File: config.mk
export PLATFORM = asap7
export DESIGN_NAME = regwb_arbiter
export DESIGN_NICKNAME = d
export VERILOG_FILES = /design/src/rtl/regwb_pkg.sv /design/src/rtl/regwb_arbiter_rr_pick3.sv /design/src/rtl/regwb_arbiter.sv
export SDC_FILE = /design/constraint.sdc
export NUM_CORES = 1
export LEC_CHECK = 0
export ABC_AREA = 1
export BUFFER_PORTS_ARGS = -buffer_cell BUFx2_ASAP7_75t_R
export CORE_MARGIN = 2
export CORE_UTILIZATION = 56
export CORNER = TC
export CTS_CLUSTER_DIAMETER = 25
export DETAILED_ROUTE_END_ITERATION = 10
export MAX_ROUTING_LAYER = M5
export PLACE_DENSITY = 0.95
export SLEW_MARGIN = 20
export SYNTH_ARGS = -nofsm -noshare
export SYNTH_HDL_FRONTEND = slang
export SYNTH_HIERARCHICAL = 1
export SYNTH_MINIMUM_KEEP_SIZE = 0
export SYNTH_SLANG_ARGS = --single-unit
File: constraint.sdc
# times in ps, capacitances in fF
create_clock -name Clk -period 1141 [get_ports Clk]
set_input_delay 114.1 -clock Clk [delete_from_list [all_inputs] [get_ports Clk]]
set_output_delay 114.1 -clock Clk [all_outputs]
set_load 1 [all_outputs]
File: src/rtl/regwb_pkg.sv
// regwb_pkg
// Shared types and constants for the register-file write-back arbiter.
//   NUM_REQ   : number of write requesters (ALU, MEM, IO)
//   REG_W     : register data width
//   DR_W      : destination-register index width
//   NUM_REGS  : number of architectural registers (scoreboard width)
//   src_id_t  : requester identity; SRC_NONE marks an empty output stage
//   wb_entry_t: one staged register-file write
package regwb_pkg;

    localparam int unsigned NUM_REQ  = 3;
    localparam int unsigned REG_W    = 16;
    localparam int unsigned DR_W     = 3;
    localparam int unsigned NUM_REGS = 8;

    typedef enum logic [1:0] {
        SRC_ALU  = 2'd0,
        SRC_MEM  = 2'd1,
        SRC_IO   = 2'd2,
        SRC_NONE = 2'd3
    } src_id_t;

    typedef struct packed {
        logic            valid;
        logic [DR_W-1:0] dr;
        logic [REG_W-1:0] data;
        src_id_t         src;
    } wb_entry_t;

    // (a + b) mod 3 for operands in 0..2.
    function automatic logic [1:0] add_mod3(input logic [1:0] a, input logic [1:0] b);
        logic [2:0] s;
        s = {1'b0, a} + {1'b0, b};
        return (s >= 3'd3) ? 2'(s - 3'd3) : s[1:0];
    endfunction

    // Round-robin pointer after granting requester idx.
    function automatic logic [1:0] next_ptr(input logic [1:0] idx);
        return add_mod3(idx, 2'd1);
    endfunction

endpackage

File: src/rtl/regwb_arbiter_rr_pick3.sv
// rr_pick3
// Combinational three-way round-robin selector.
//   valid_i : per-requester request bits
//   ptr_i   : requester with highest priority this cycle (3 is treated as 0)
//   grant_o : one-hot grant of the first valid requester at or after ptr_i
//   idx_o   : index of the granted requester, 2'd3 when nothing is valid
module rr_pick3
    import regwb_pkg::*;
(
    input  logic [NUM_REQ-1:0] valid_i,
    input  logic [1:0]         ptr_i,
    output logic [NUM_REQ-1:0] grant_o,
    output logic [1:0]         idx_o
);

    logic [1:0]         start;
    logic [NUM_REQ-1:0] rot;
    logic [1:0]         offset;
    logic               any;

    always_comb begin
        start = (ptr_i == 2'd3) ? 2'd0 : ptr_i;

        // rot[i] is the request of requester (start + i) mod 3.
        unique case (start)
            2'd1:    rot = {valid_i[0], valid_i[2], valid_i[1]};
            2'd2:    rot = {valid_i[1], valid_i[0], valid_i[2]};
            default: rot = valid_i;
        endcase

        any    = |rot;
        offset = 2'd0;
        if (rot[0]) begin
            offset = 2'd0;
        end else if (rot[1]) begin
            offset = 2'd1;
        end else if (rot[2]) begin
            offset = 2'd2;
        end

        grant_o = '0;
        idx_o   = 2'd3;
        if (any) begin
            idx_o   = add_mod3(start, offset);
            grant_o = 3'b001 << idx_o;
        end
    end

endmodule

File: src/rtl/regwb_arbiter.sv
// regwb_arbiter
// Arbitrates three register-file write requesters (ALU, MEM, IO) onto a single
// write port through a one-entry output stage, with round-robin fairness.
// Optional feature macro: REGWB_SCOREBOARD_EN enables the busy scoreboard;
// when undefined, busy is tied to zero and no scoreboard flops are built.
//
// Ports:
//   Clk, Reset    : clock, synchronous active-high reset
//   req_valid     : per-requester write request
//   req_dr        : packed destination registers, requester k at [3k+2:3k]
//   req_data      : packed write data, requester k at [16k+15:16k]
//   req_ready     : one-hot grant (accept = valid & ready at posedge)
//   wb_stall      : blocks issue to the register file and new grants
//   LD_REG        : register-file write enable
//   DRMUX_output  : register-file write address
//   data_in       : register-file write data
//   grant_id      : source of the staged write, 2'd3 when the stage is empty
//   busy          : per-register pending-write scoreboard
module regwb_arbiter
    import regwb_pkg::*;
(
    input  logic                     Clk,
    input  logic                     Reset,
    input  logic [NUM_REQ-1:0]       req_valid,
    input  logic [NUM_REQ*DR_W-1:0]  req_dr,
    input  logic [NUM_REQ*REG_W-1:0] req_data,
    output logic [NUM_REQ-1:0]       req_ready,
    input  logic                     wb_stall,
    output logic                     LD_REG,
    output logic [DR_W-1:0]          DRMUX_output,
    output logic [REG_W-1:0]         data_in,
    output logic [1:0]               grant_id,
    output logic [NUM_REGS-1:0]      busy
);

    wb_entry_t          out_q, out_d;
    logic [1:0]         rr_q, rr_d;
    logic [NUM_REQ-1:0] pick_grant;
    logic [1:0]         pick_idx;
    logic               issue;
    logic               grant_ok;
    logic               accept;
    logic [DR_W-1:0]    sel_dr;
    logic [REG_W-1:0]   sel_data;

    rr_pick3 u_pick (
        .valid_i (req_valid),
        .ptr_i   (rr_q),
        .grant_o (pick_grant),
        .idx_o   (pick_idx)
    );

    // Reset suppresses the write so a pending entry is discarded, not issued.
    assign issue    = out_q.valid & ~wb_stall & ~Reset;
    // The stage can take a new write when empty or draining this cycle.
    assign grant_ok = ~Reset & ~wb_stall & (~out_q.valid | issue);
    assign accept   = grant_ok & (|pick_grant);

    assign req_ready    = grant_ok ? pick_grant : '0;
    assign LD_REG       = issue;
    assign DRMUX_output = out_q.dr;
    assign data_in      = out_q.data;
    assign grant_id     = out_q.valid ? 2'(out_q.src) : 2'(SRC_NONE);

    always_comb begin
        unique case (pick_idx)
            2'd1: begin
                sel_dr   = req_dr[2*DR_W-1:DR_W];
                sel_data = req_data[2*REG_W-1:REG_W];
            end
            2'd2: begin
                sel_dr   = req_dr[3*DR_W-1:2*DR_W];
                sel_data = req_data[3*REG_W-1:2*REG_W];
            end
            default: begin
                sel_dr   = req_dr[DR_W-1:0];
                sel_data = req_data[REG_W-1:0];
            end
        endcase
    end

    always_comb begin
        out_d = out_q;
        rr_d  = rr_q;
        if (accept) begin
            out_d.valid = 1'b1;
            out_d.dr    = sel_dr;
            out_d.data  = sel_data;
            out_d.src   = src_id_t'(pick_idx);
            rr_d        = next_ptr(pick_idx);
        end else if (issue) begin
            out_d.valid = 1'b0;
            out_d.src   = SRC_NONE;
        end
    end

    always_ff @(posedge Clk) begin
        if (Reset) begin
            out_q <= '{valid: 1'b0, dr: '0, data: '0, src: SRC_NONE};
            rr_q  <= 2'd0;
        end else begin
            out_q <= out_d;
            rr_q  <= rr_d;
        end
    end

`ifdef REGWB_SCOREBOARD_EN
    logic [NUM_REGS-1:0] busy_q, busy_d;

    // Set after clear so a same-register accept wins over the issue.
    always_comb begin
        busy_d = busy_q;
        if (issue) begin
            busy_d[out_q.dr] = 1'b0;
        end
        if (accept) begin
            busy_d[sel_dr] = 1'b1;
        end
    end

    always_ff @(posedge Clk) begin
        if (Reset) begin
            busy_q <= '0;
        end else begin
            busy_q <= busy_d;
        end
    end

    assign busy = busy_q;
`else
    assign busy = '0;
`endif

endmodule

=== Yosys cells after proc, flatten, opt, wreduce, memory -nomap -nowiden ===
Index checks and enable logic that the tools add are counted.

* Flip-flop bits (word level): 24
* Latch bits: 0
* Bits in writable memories: 0
* Memory bits (read-only): 0
* Bits of input ports: 63
* Output and inout bits: 33
* Logic and storage cells: 46
* Memories kept: 0

* $add $sub $neg: 4
* Multipliers: 0
* Divide/modulo/power cells: 0
* $lt $le $gt $ge: 2
* Equal/unequal tests: 5
* Shift-type cells: 1
* Multiplexer cells: 17
* Bitwise operators: 9
* Reduce and logical (&&, ||, !) cells: 3

{| class="wikitable"
|+ Operators with widths
! operator !! count
|-
| $pmux 16 s2 || 1
|-
| $mux 2 || 10
|-
| $pmux 3 s2 || 2
|-
| $eq 2x2->1 const B || 3
|-
| $ge 3x2->1 const B || 2
|-
| $mux 3 || 2
|-
| $reduce_or 3->1 || 2
|-
| $and 1x1->1 || 5
|-
| $eq 2x1->1 const B || 2
|-
| $sub 2x2->2 const B || 2
|-
| $add 2x1->3 const B || 1
|-
| $add 2x2->3 || 1
|-
| $not 1->1 || 3
|-
| $shl 1x2->3 const A || 1
|-
| $mux 1 || 2
|-
| $reduce_bool 2->1 || 1
|-
| $or 1x1->1 || 1
|}

=== Depth between registers and ports, before layout ===
Gate-level depths: netlist of the first run.

* Depth after elaboration: 15
* Gate-level depth with buffers: 18
* Depth with buffers taken out: 16

=== Hierarchy ===
Netlist of the first run, hierarchy kept.

{| class="wikitable"
|+ Modules (own cells, without submodules)
! module !! instances !! cells an instance !! area each (sq um)
|-
| regwb_arbiter || 1 || 289 || 29.073
|-
| rr_pick3 || 1 || 58 || 5.832
|}

=== Worst setup path after synthesis of the first run ===
OpenSTA, ideal clock, no wires.

* Path type: input -> output
* From: input req_valid[0]
* To: output req_ready[0]
* Arrival: 318.9 ps
* Data required time: 1026.9 ps
* Setup slack: 708.0 ps
* Stages on the path: 9
* Buffers on the path: 0
* Cell sequence: INVx1 > NOR3x1 > NOR2x1 > NAND2x2 > NAND3x1 > AOI21x1 > OAI21x1 > NOR2x2 > AND2x2

* Longest elaborated chain between the ends: 10
* Elaborated cells between the ends (all ways): 12
* Those cells by class: 2 x add/sub; 1 x order compare; 1 x shift; 7 x mux; 1 x reduce/logical

{| class="wikitable"
|+ Ends and longest elaborated chain
! item !! line !! source
|-
| start, declared || regwb_arbiter.sv:24 || <nowiki>input logic [NUM_REQ-1:0] req_valid,</nowiki>
|-
| $pmux 3 s2 (*) || regwb_arbiter_rr_pick3.sv:25 || <nowiki>unique case (start)</nowiki>
|-
| $mux 2 || regwb_arbiter_rr_pick3.sv:37 || <nowiki>end else if (rot[2]) begin</nowiki>
|-
| $mux 2 || regwb_arbiter_rr_pick3.sv:35 || <nowiki>end else if (rot[1]) begin</nowiki>
|-
| $mux 2 || regwb_arbiter_rr_pick3.sv:33 || <nowiki>if (rot[0]) begin</nowiki>
|-
| $add 2x2->3 || regwb_pkg.sv:33 || <nowiki>s = {1'b0, a} + {1'b0, b};</nowiki>
|-
| $ge 3x2->1 or $sub 2x2->2 (tied branches) || regwb_pkg.sv:34 || <nowiki>return (s >= 3'd3) ? 2'(s - 3'd3) : s[1:0];</nowiki>
|-
| $mux 2 || regwb_pkg.sv:34 ||
|-
| $shl 1x2->3 || regwb_arbiter_rr_pick3.sv:45 || <nowiki>grant_o = 3'b001 << idx_o;</nowiki>
|-
| $mux 3 (*) || regwb_arbiter_rr_pick3.sv:43 || <nowiki>if (any) begin</nowiki>
|-
| net pick_grant[0] || regwb_arbiter.sv:38 || <nowiki>logic [NUM_REQ-1:0] pick_grant;</nowiki>
|-
| $mux 3 (*) || regwb_arbiter.sv:59 || <nowiki>assign req_ready = grant_ok ? pick_grant : '0;</nowiki>
|-
| end, declared || regwb_arbiter.sv:27 || <nowiki>output logic [NUM_REQ-1:0] req_ready,</nowiki>
|}

Mark *: on every way through the listed nets, which the timed path passes. The rest lies on a longest branch.

=== Worst setup path after layout of the first run ===
* From: register rr_q[1]
* To: output req_ready[0]

* Longest elaborated chain between the ends: 13
* Elaborated cells between the ends (all ways): 16
* Those cells by class: 2 x add/sub; 1 x order compare; 3 x eq/ne; 1 x shift; 8 x mux; 1 x reduce/logical

{| class="wikitable"
|+ Ends and longest elaborated chain
! item !! line !! source
|-
| start, declared || regwb_arbiter.sv:37 || <nowiki>logic [1:0] rr_q, rr_d;</nowiki>
|-
| start signal, assigned || regwb_arbiter.sv:103 || <nowiki>rr_q <= rr_d;</nowiki>
|-
| $eq 2x2->1 || regwb_arbiter_rr_pick3.sv:22 || <nowiki>start = (ptr_i == 2'd3) ? 2'd0 : ptr_i;</nowiki>
|-
| $mux 2 (*) || regwb_arbiter_rr_pick3.sv:22 ||
|-
| $eq 2x2->1 or $eq 2x1->1 (tied branches) || regwb_arbiter_rr_pick3.sv:25 ||
|-
| $pmux 3 s2 || regwb_arbiter_rr_pick3.sv:25 ||
|-
| $mux 2 || regwb_arbiter_rr_pick3.sv:37 ||
|-
| $mux 2 || regwb_arbiter_rr_pick3.sv:35 ||
|-
| $mux 2 || regwb_arbiter_rr_pick3.sv:33 ||
|-
| $add 2x2->3 || regwb_pkg.sv:33 ||
|-
| $ge 3x2->1 or $sub 2x2->2 (tied branches) || regwb_pkg.sv:34 ||
|-
| $mux 2 || regwb_pkg.sv:34 ||
|-
| $shl 1x2->3 || regwb_arbiter_rr_pick3.sv:45 ||
|-
| $mux 3 (*) || regwb_arbiter_rr_pick3.sv:43 ||
|-
| net pick_grant[0] || regwb_arbiter.sv:38 ||
|-
| $mux 3 (*) || regwb_arbiter.sv:59 ||
|}

Marks and branches as above.

==> impl_metrics.py, run 1 <==
metrics = {
    "timing": {
        "fin_crit_ps": 526.0,
        "max-slew-margin-rel_pct": 30.36,
        "tns_ps": 0,
        "fin_skew_ps": 3.109,
        "finalCritPeriodShare_pct": 46.10,
        "hold_viol_final": 0,
        "drv_slew": 0,
        "max_slew.worst_pin.slew_ps": 222.8,
        "setup_viol": 0,
        "grt_setup_unrepaired": "false",
        "fmax_mhz": 1901,
    },
    "worst_setup_path": {
        "crit_start": "rr_q[1]",
        "r2r-start": "rr_q[0]",
        "criticalPathCategory": "register to output pin",
        "path_buf_inv": 3,
        "r2r_setup_slack_ps": 627,
        "reg2reg_to": "data_in[4]",
        "critPathLaunchType": "register",
        "crit_required_ps": 1027,
        "path_cells": "INVx1 -> INVx4 -> NOR2x1 -> NAND2x1 -> NAND2x1 -> NOR2x1 -> NAND3x1 -> AOI21x1 -> OAI21x1 -> NOR2x2 -> AND2x2 -> BUFx2",
        "cp_slowest_cell": "DFFHQNx1",
        "worst-path-max-fanout": 7,
        "critPathTopFamily": "simple AND/OR/NAND/NOR gates",
        "reg2reg_depth": 14,
        "max_stage_delay_ps": 55,
        "endpoint_kind": "output pin",
        "cp_data_arrival_time_ps": 412,
    },
    "worst_hold_path": {
        "hp-class": "register to register",
        "holdPathEnd": "data_in[8]",
        "min_path_cells": 3,
        "hold_start": "data_in[8]",
    },
    "yosys": {
        "synth_area_um2": 34.91,
        "yosysSeqAreaShare_pct": 20.05,
        "ys_warn_count": 33,
        "synthAdderAreaFrac_pct": 0,
        "synth_area_per_cell_um2": 0.1006,
        "synth_comb_area_leader": "simple AND/OR/NAND/NOR gates",
        "synth-seq-cells": 24,
        "synth-compound-area-share_pct": 11.70,
        "synth_xor_area_share_pct": 0.9190,
        "synthDistinctLibCells": 26,
        "netlist_instances": 347,
        "synthSimpleGateAreaFrac_pct": 50.50,
    },
    "floorplan": {
        "die_x_um": 11.89,
        "die-area_um2": 141.5,
        "core_um2": 59.19,
        "die_h_um": 11.89,
        "io_pins": 96,
        "start_util_pct": 58.97,
        "rows": 28,
    },
    "placement": {
        "dp.final_hpwl_um": 625.8,
        "io_buffers": 87,
        "place_area_um2": 40.10,
        "dp.cells": 458,
        "place_congestion": 0.6107,
    },
    "global_route": {
        "grt_use_total_pct": 8.001,
        "grt_pass1_vias": 2503,
        "grt_pass1_wl_mm": 1.111,
        "grt_max_degree": 42,
        "grt-ovfl-total": 0,
    },
    "cells_and_area": {
        "finish.utilization_pct": 68.10,
        "num_antenna_cells": 0,
        "instances_no_fill": 461,
        "seqCellArea_um2": 6.998,
        "multi_input_area_um2": 22.03,
        "drive_gt1_share_pct": 28.40,
        "area_growth_pct": 15.50,
        "fin_area_um2": 40.31,
        "nFillCells": 343,
        "fin_nets": 470,
    },
    "route": {
        "num_vias": 2447,
        "drtIter0Drc": 34,
        "ant_nets": 0,
        "post-route-drc-count": 0,
        "wl_per_cell_um": 1.551,
        "wl_um": 715,
        "post_drt_via_cell_ratio": 5.308,
        "first_pass_iters": 4,
    },
    "power": {
        "p_leak_nw": 30.10,
        "power.density_mw_per_mm2": 6791,
        "ir_drop_v": 0.001888,
    },
    "clocking": {
        "ctsHoldBuffers": 0,
        "cts_buffers": 3,
        "htree_levels": 1,
        "cts_setup_buffers": 0,
        "cts_root_buf": "BUFx2",
        "cts-resized-gates": 0,
        "cts_tree": "built",
        "cts_buffer_depth": 2,
        "cts_sinks": 24,
        "clk_pin_slew_ps": 40,
        "clk_latency_ps": 48,
    },
    "flow_run": {
        "cap_viol_max_count": 0,
    },
    "status": {
        "status": "completed",
    },
}
-- worst max path at each step --
| stage | to | slack (ps) | depth (start not counted) |
|---|---|---|---|
| floorplan | req_ready[0] | 708 | 9 |
| global placement | DRMUX_output[2] | 615 | 14 |
| detailed placement | data_in[10] | 602 | 14 |
| CTS | req_ready[0] | 615 | 12 |
| global route | req_ready[0] | 596 | 12 |
| finish | req_ready[0] | 615 | 12 |
-- logic make-up after synthesis --
kind of cell	after synthesis
buffers and inverters	98
other	1
flip-flops	24
AO/OA/AOI/OAI	35
XOR/XNOR	2
AND/OR/NAND/NOR	187
-- state kept, by name (all words and copies together) (netlist names) --
signal / flops
out_q: 3
data_in: 16
DRMUX_output: 3
rr_q: 2
-- through the flow --
step	power, W	hold WS [ps]	worst slack (ps)
finish	0.0002738	69.05	615.0
global route	0.0002877	74.20	596.0
CTS	0.0002763	69.52	615.3
detailed placement	0.0002672	71.00	602.0
global placement	0.0002623	71.01	614.6
floorplan	0.0002538	69.19	708.0
-- worst register-to-register path, delay by kind of cell, from the launching register on --
family          cells  stage delay (ps)
simple gates        9              309
buf+inv             2               60
flops               1               56
compound gates      3               76
-- final cells by class --
class | count | area share (%)
multi-input combinational | 224 | 54.65
sequential | 24 | 17.36
timing repair buffer | 87 | 15.73
inverter | 59 | 6.799
tap | 56 | 4.051
tie | 8 | 0.8680
clock buffer | 3 | 0.5425
-- metal layers --
layer | vias to the layer above | global-route usage (%) | routed length (um)
M1 | 1098 | - | -
M2 | 1158 | 10.85 | 239
M3 | 134 | 12.87 | 329
M4 | 57 | 2.413 | 60
M5 | 0 | 3.896 | 86
M6 | 0 | - | 0
M7 | - | - | 0
-- cell usage after synthesis --
| cell | instances | area share, % |
|---|---|---|
| NOR2x1 | 89 | 22 |
| NAND2x1 | 73 | 18 |
| INVx1 | 51 | 6.4 |
| BUFx2 | 30 | 6.3 |
| DFFHQNx1 | 24 | 20 |
| AOI21x1 | 23 | 7.7 |
| OAI21x1 | 10 | 3.3 |
| BUFx3 | 7 | 1.8 |
| INVx2 | 6 | 1.0 |
| NOR2x2 | 6 | 2.5 |
| AND2x2 | 5 | 1.3 |
| NOR3x1 | 5 | 2.3 |
| BUFx6f | 2 | 0.84 |
| NAND2x2 | 2 | 0.84 |
| NAND3x1 | 2 | 0.92 |
| XOR2x2 | 2 | 0.92 |
| AND2x4 | 1 | 0.42 |
| AND3x1 | 1 | 0.25 |
| AND5x1 | 1 | 0.33 |
| AO21x1 | 1 | 0.25 |
| AOI22x1 | 1 | 0.42 |
| INVx3 | 1 | 0.21 |
| INVx4 | 1 | 0.25 |
| NOR3x2 | 1 | 0.84 |
| OR3x1 | 1 | 0.25 |
| TIELOx1 | 1 | 0.13 |
-- placed cells by master, fill, tap and decap left out, drive strengths merged --
| cell type | netlist | final |
|---|---|---|
| AO21 | 1 | 1 |
| AND3 | 1 | 1 |
| XOR2 | 2 | 2 |
| TIELO | 1 | 8 |
| OR3 | 1 | 1 |
| AND5 | 1 | 1 |
| OAI21 | 10 | 10 |
| NOR3 | 6 | 6 |
| AOI22 | 1 | 1 |
| AND2 | 6 | 6 |
| NAND2 | 75 | 75 |
| AOI21 | 23 | 23 |
| INV | 59 | 59 |
| NAND3 | 2 | 2 |
| NOR2 | 95 | 95 |
| DFFHQN | 24 | 24 |
| BUF | 39 | 90 |
-- where the power goes --
part           leakage, nW  switching (W)  total (W)  internal, W
combinational         24.5       0.000140   0.000212    0.0000720
clock                0.205     0.00000723  0.0000100   0.00000277
sequential            5.43     0.00000706  0.0000518    0.0000448
(Power assumes the default switching activity.)
==> run 2: changes to the inputs <==
--- a/config.mk
+++ b/config.mk
@@ -8,12 +8,12 @@
 export ABC_AREA = 1
 export BUFFER_PORTS_ARGS = -buffer_cell BUFx2_ASAP7_75t_R
 export CORE_MARGIN = 2
-export CORE_UTILIZATION = 56
+export CORE_UTILIZATION = 47
 export CORNER = TC
 export CTS_CLUSTER_DIAMETER = 25
 export DETAILED_ROUTE_END_ITERATION = 10
 export MAX_ROUTING_LAYER = M5
-export PLACE_DENSITY = 0.95
+export PLACE_DENSITY = 0.89
 export SLEW_MARGIN = 20
 export SYNTH_ARGS = -nofsm -noshare
 export SYNTH_HDL_FRONTEND = slang
==> constraint.sdc (replaced) <==
# times in ps, capacitances in fF
create_clock -name Clk -period 480 [get_ports Clk]
set_input_delay 48 -clock Clk [delete_from_list [all_inputs] [get_ports Clk]]
set_output_delay 48 -clock Clk [all_outputs]
set_load 1 [all_outputs]
==> impl_metrics.py, run 2 (synthesized netlist as in run 1, its figures left out) <==
metrics = {
    "route": {
        "num_vias": 2492,
        "m3_length_um": 332,
        "post_drt_via_cell_ratio": 5.302,
        "post-route-drc-count": 0,
        "m2Wirelength_um": 212,
        "ant_nets": 0,
        "m4RoutedLength_um": 92,
        "drtIter0Drc": 39,
        "first_pass_iters": 2,
        "wl_um": 717,
        "wl_per_cell_um": 1.526,
    },
    "placement": {
        "dp.final_hpwl_um": 633.7,
        "place_ws_ps": 35.10,
        "dp.cells": 467,
        "io_buffers": 87,
        "place_congestion": 0.5602,
    },
    "power": {
        "power.density_mw_per_mm2": 16020,
        "netSwitchingPower_w": 0.0003672,
        "p_sw_share_pct": 56.00,
        "intPower_w": 0.0002884,
        "ir_drop_v": 0.004059,
        "clockPowerShare_pct": 3.5,
        "pwr-share-comb_pct": 77.7,
        "p_leak_nw": 30.91,
        "p_seq_share_pct": 18.8,
    },
    "clocking": {
        "cts-resized-gates": 0,
        "cts_buffers": 3,
        "ctsHoldBuffers": 0,
        "cts_sinks": 24,
        "htree_levels": 1,
        "cts_setup_buffers": 0,
        "cts_buffer_depth": 2,
        "clk_pin_slew_ps": 39,
        "clk_latency_ps": 46,
        "cts_tree": "built",
        "cts_root_buf": "BUFx2",
    },
    "flow_run": {
        "cap_viol_max_count": 0,
    },
    "global_route": {
        "grt_use_total_pct": 7.086,
        "grt_pass1_vias": 2590,
        "grt-ovfl-total": 0,
        "grt_pass1_wl_mm": 1.155,
        "grt_max_degree": 23,
    },
    "floorplan": {
        "die_x_um": 12.62,
        "die_h_um": 12.62,
        "io_pins": 96,
        "start_util_pct": 48.88,
        "rows": 31,
        "die-area_um2": 159.2,
        "core_um2": 71.41,
    },
    "timing": {
        "layout_setup_ws_ps": 27.06,
        "fmax_mhz": 2208,
        "drv_slew": 0,
        "hold_viol_final": 0,
        "fin_crit_ps": 452.9,
        "finalCritPeriodShare_pct": 94.36,
        "tns_ps": 0,
        "setup_viol": 0,
        "max_slew.worst_pin.slew_ps": 126.9,
        "grt_setup_unrepaired": "false",
        "max-slew-margin-rel_pct": 60.35,
        "whs_ps": 17.88,
        "fin_skew_ps": 1.315,
    },
    "cells_and_area": {
        "drive_gt1_share_pct": 28.92,
        "final_common_cell": "BUFx2",
        "largest_reg_flops": 16,
        "area_growth_pct": 17.25,
        "instances_no_fill": 470,
        "nFillCells": 423,
        "layout_common_cells": "BUFx2, NOR2x1, NAND2x1, INVx1, DFFHQNx1",
        "num_antenna_cells": 0,
        "fin_nets": 473,
    },
    "worst_setup_path": {
        "crit_required_ps": 432,
        "r2r-start": "rr_q[0]",
        "cp_data_arrival_time_ps": 405,
        "critPathLaunchType": "register",
        "cp_slowest_cell": "DFFHQNx1",
        "crit_start": "rr_q[0]",
        "path_cells": "INVx1 -> INVx2 -> NOR2x1 -> NAND2x1 -> NAND2x1 -> NOR2x1 -> NAND3x1 -> AOI21x1 -> OAI21x1 -> NOR2x2 -> AND2x2 -> BUFx2",
        "criticalPathCategory": "register to output pin",
        "max_stage_delay_ps": 54,
        "worst-path-max-fanout": 6,
        "endpoint_kind": "output pin",
    },
    "status": {
        "status": "completed",
    },
    "worst_hold_path": {
        "hold_start": "wb_stall",
        "hp-class": "input port to register",
    },
}
[run 2: cell types whose count changed in the layout (fill, tap and decap cells not counted)]
cell / change
BUFx6f: +3
[run 2: metal layers]
| layer | vias to the layer above | global-route usage [%] | share of wire [%] |
|---|---|---|---|
| M3 | 130 | 10.78 | 46 |
| M5 | 0 | 3.770 | 11 |
| M2 | 1188 | 8.759 | 30 |
| M6 | 0 | - | 0 |
| M7 | - | - | 0 |
| M1 | 1104 | - | - |
| M4 | 70 | 3.580 | 13 |
[run 2: worst paths after layout]
check	slack, ps	depth (start not counted)	to
worst max-delay path	27	12	req_ready[0]
worst min-delay path	18	2	out_q[21]
worst max register to register	32	15	data_in[9]
worst min register to register	71	3	data_in[8]
[run 2: cell type report]
| cell class | count | area, um2 | area share, % |
|---|---|---|---|
| Multi-Input combinational cell | 224 | 22.03 | 53.83 |
| Sequential cell | 24 | 6.998 | 17.10 |
| Timing Repair Buffer | 90 | 6.780 | 16.57 |
| Inverter | 59 | 2.741 | 6.698 |
| Tap cell | 62 | 1.808 | 4.418 |
| Tie cell | 8 | 0.3499 | 0.8550 |
| Clock buffer | 3 | 0.2187 | 0.5344 |
[run 2: metrics by stage]
step	util [%]	power, W	area (um2)
2_1_floorplan	-	0.0006034	35.21
3_3_place_gp	57.00	0.0006327	40.71
3_5_place_dp	57.00	0.0006418	40.71
4_1_cts	57.31	0.0006632	40.93
5_1_grt	57.31	0.0006897	40.93
6_report	57.31	0.0006556	40.93
[run 2: critical path: cells and delay by family, from the launching register on]
kind                   cells  cell delay [ps]
flip-flops                 1               54
buffers and inverters      3               83
AO/OA/AOI/OAI              2               64
AND/OR/NAND/NOR            7              155
[run 2: power by group through the flow]
| stage | combinational [W] | sequential, W | clock, W |
|---|---|---|---|
| 5_1_grt | 0.000539 | 0.000125 | 0.0000249 |
| 3_3_place_gp | 0.000506 | 0.000126 | 0 |
| 3_5_place_dp | 0.000515 | 0.000127 | 0 |
| 2_1_floorplan | 0.000479 | 0.000125 | 0 |
| 4_1_cts | 0.000516 | 0.000124 | 0.0000234 |
| 6_report | 0.000509 | 0.000123 | 0.0000230 |
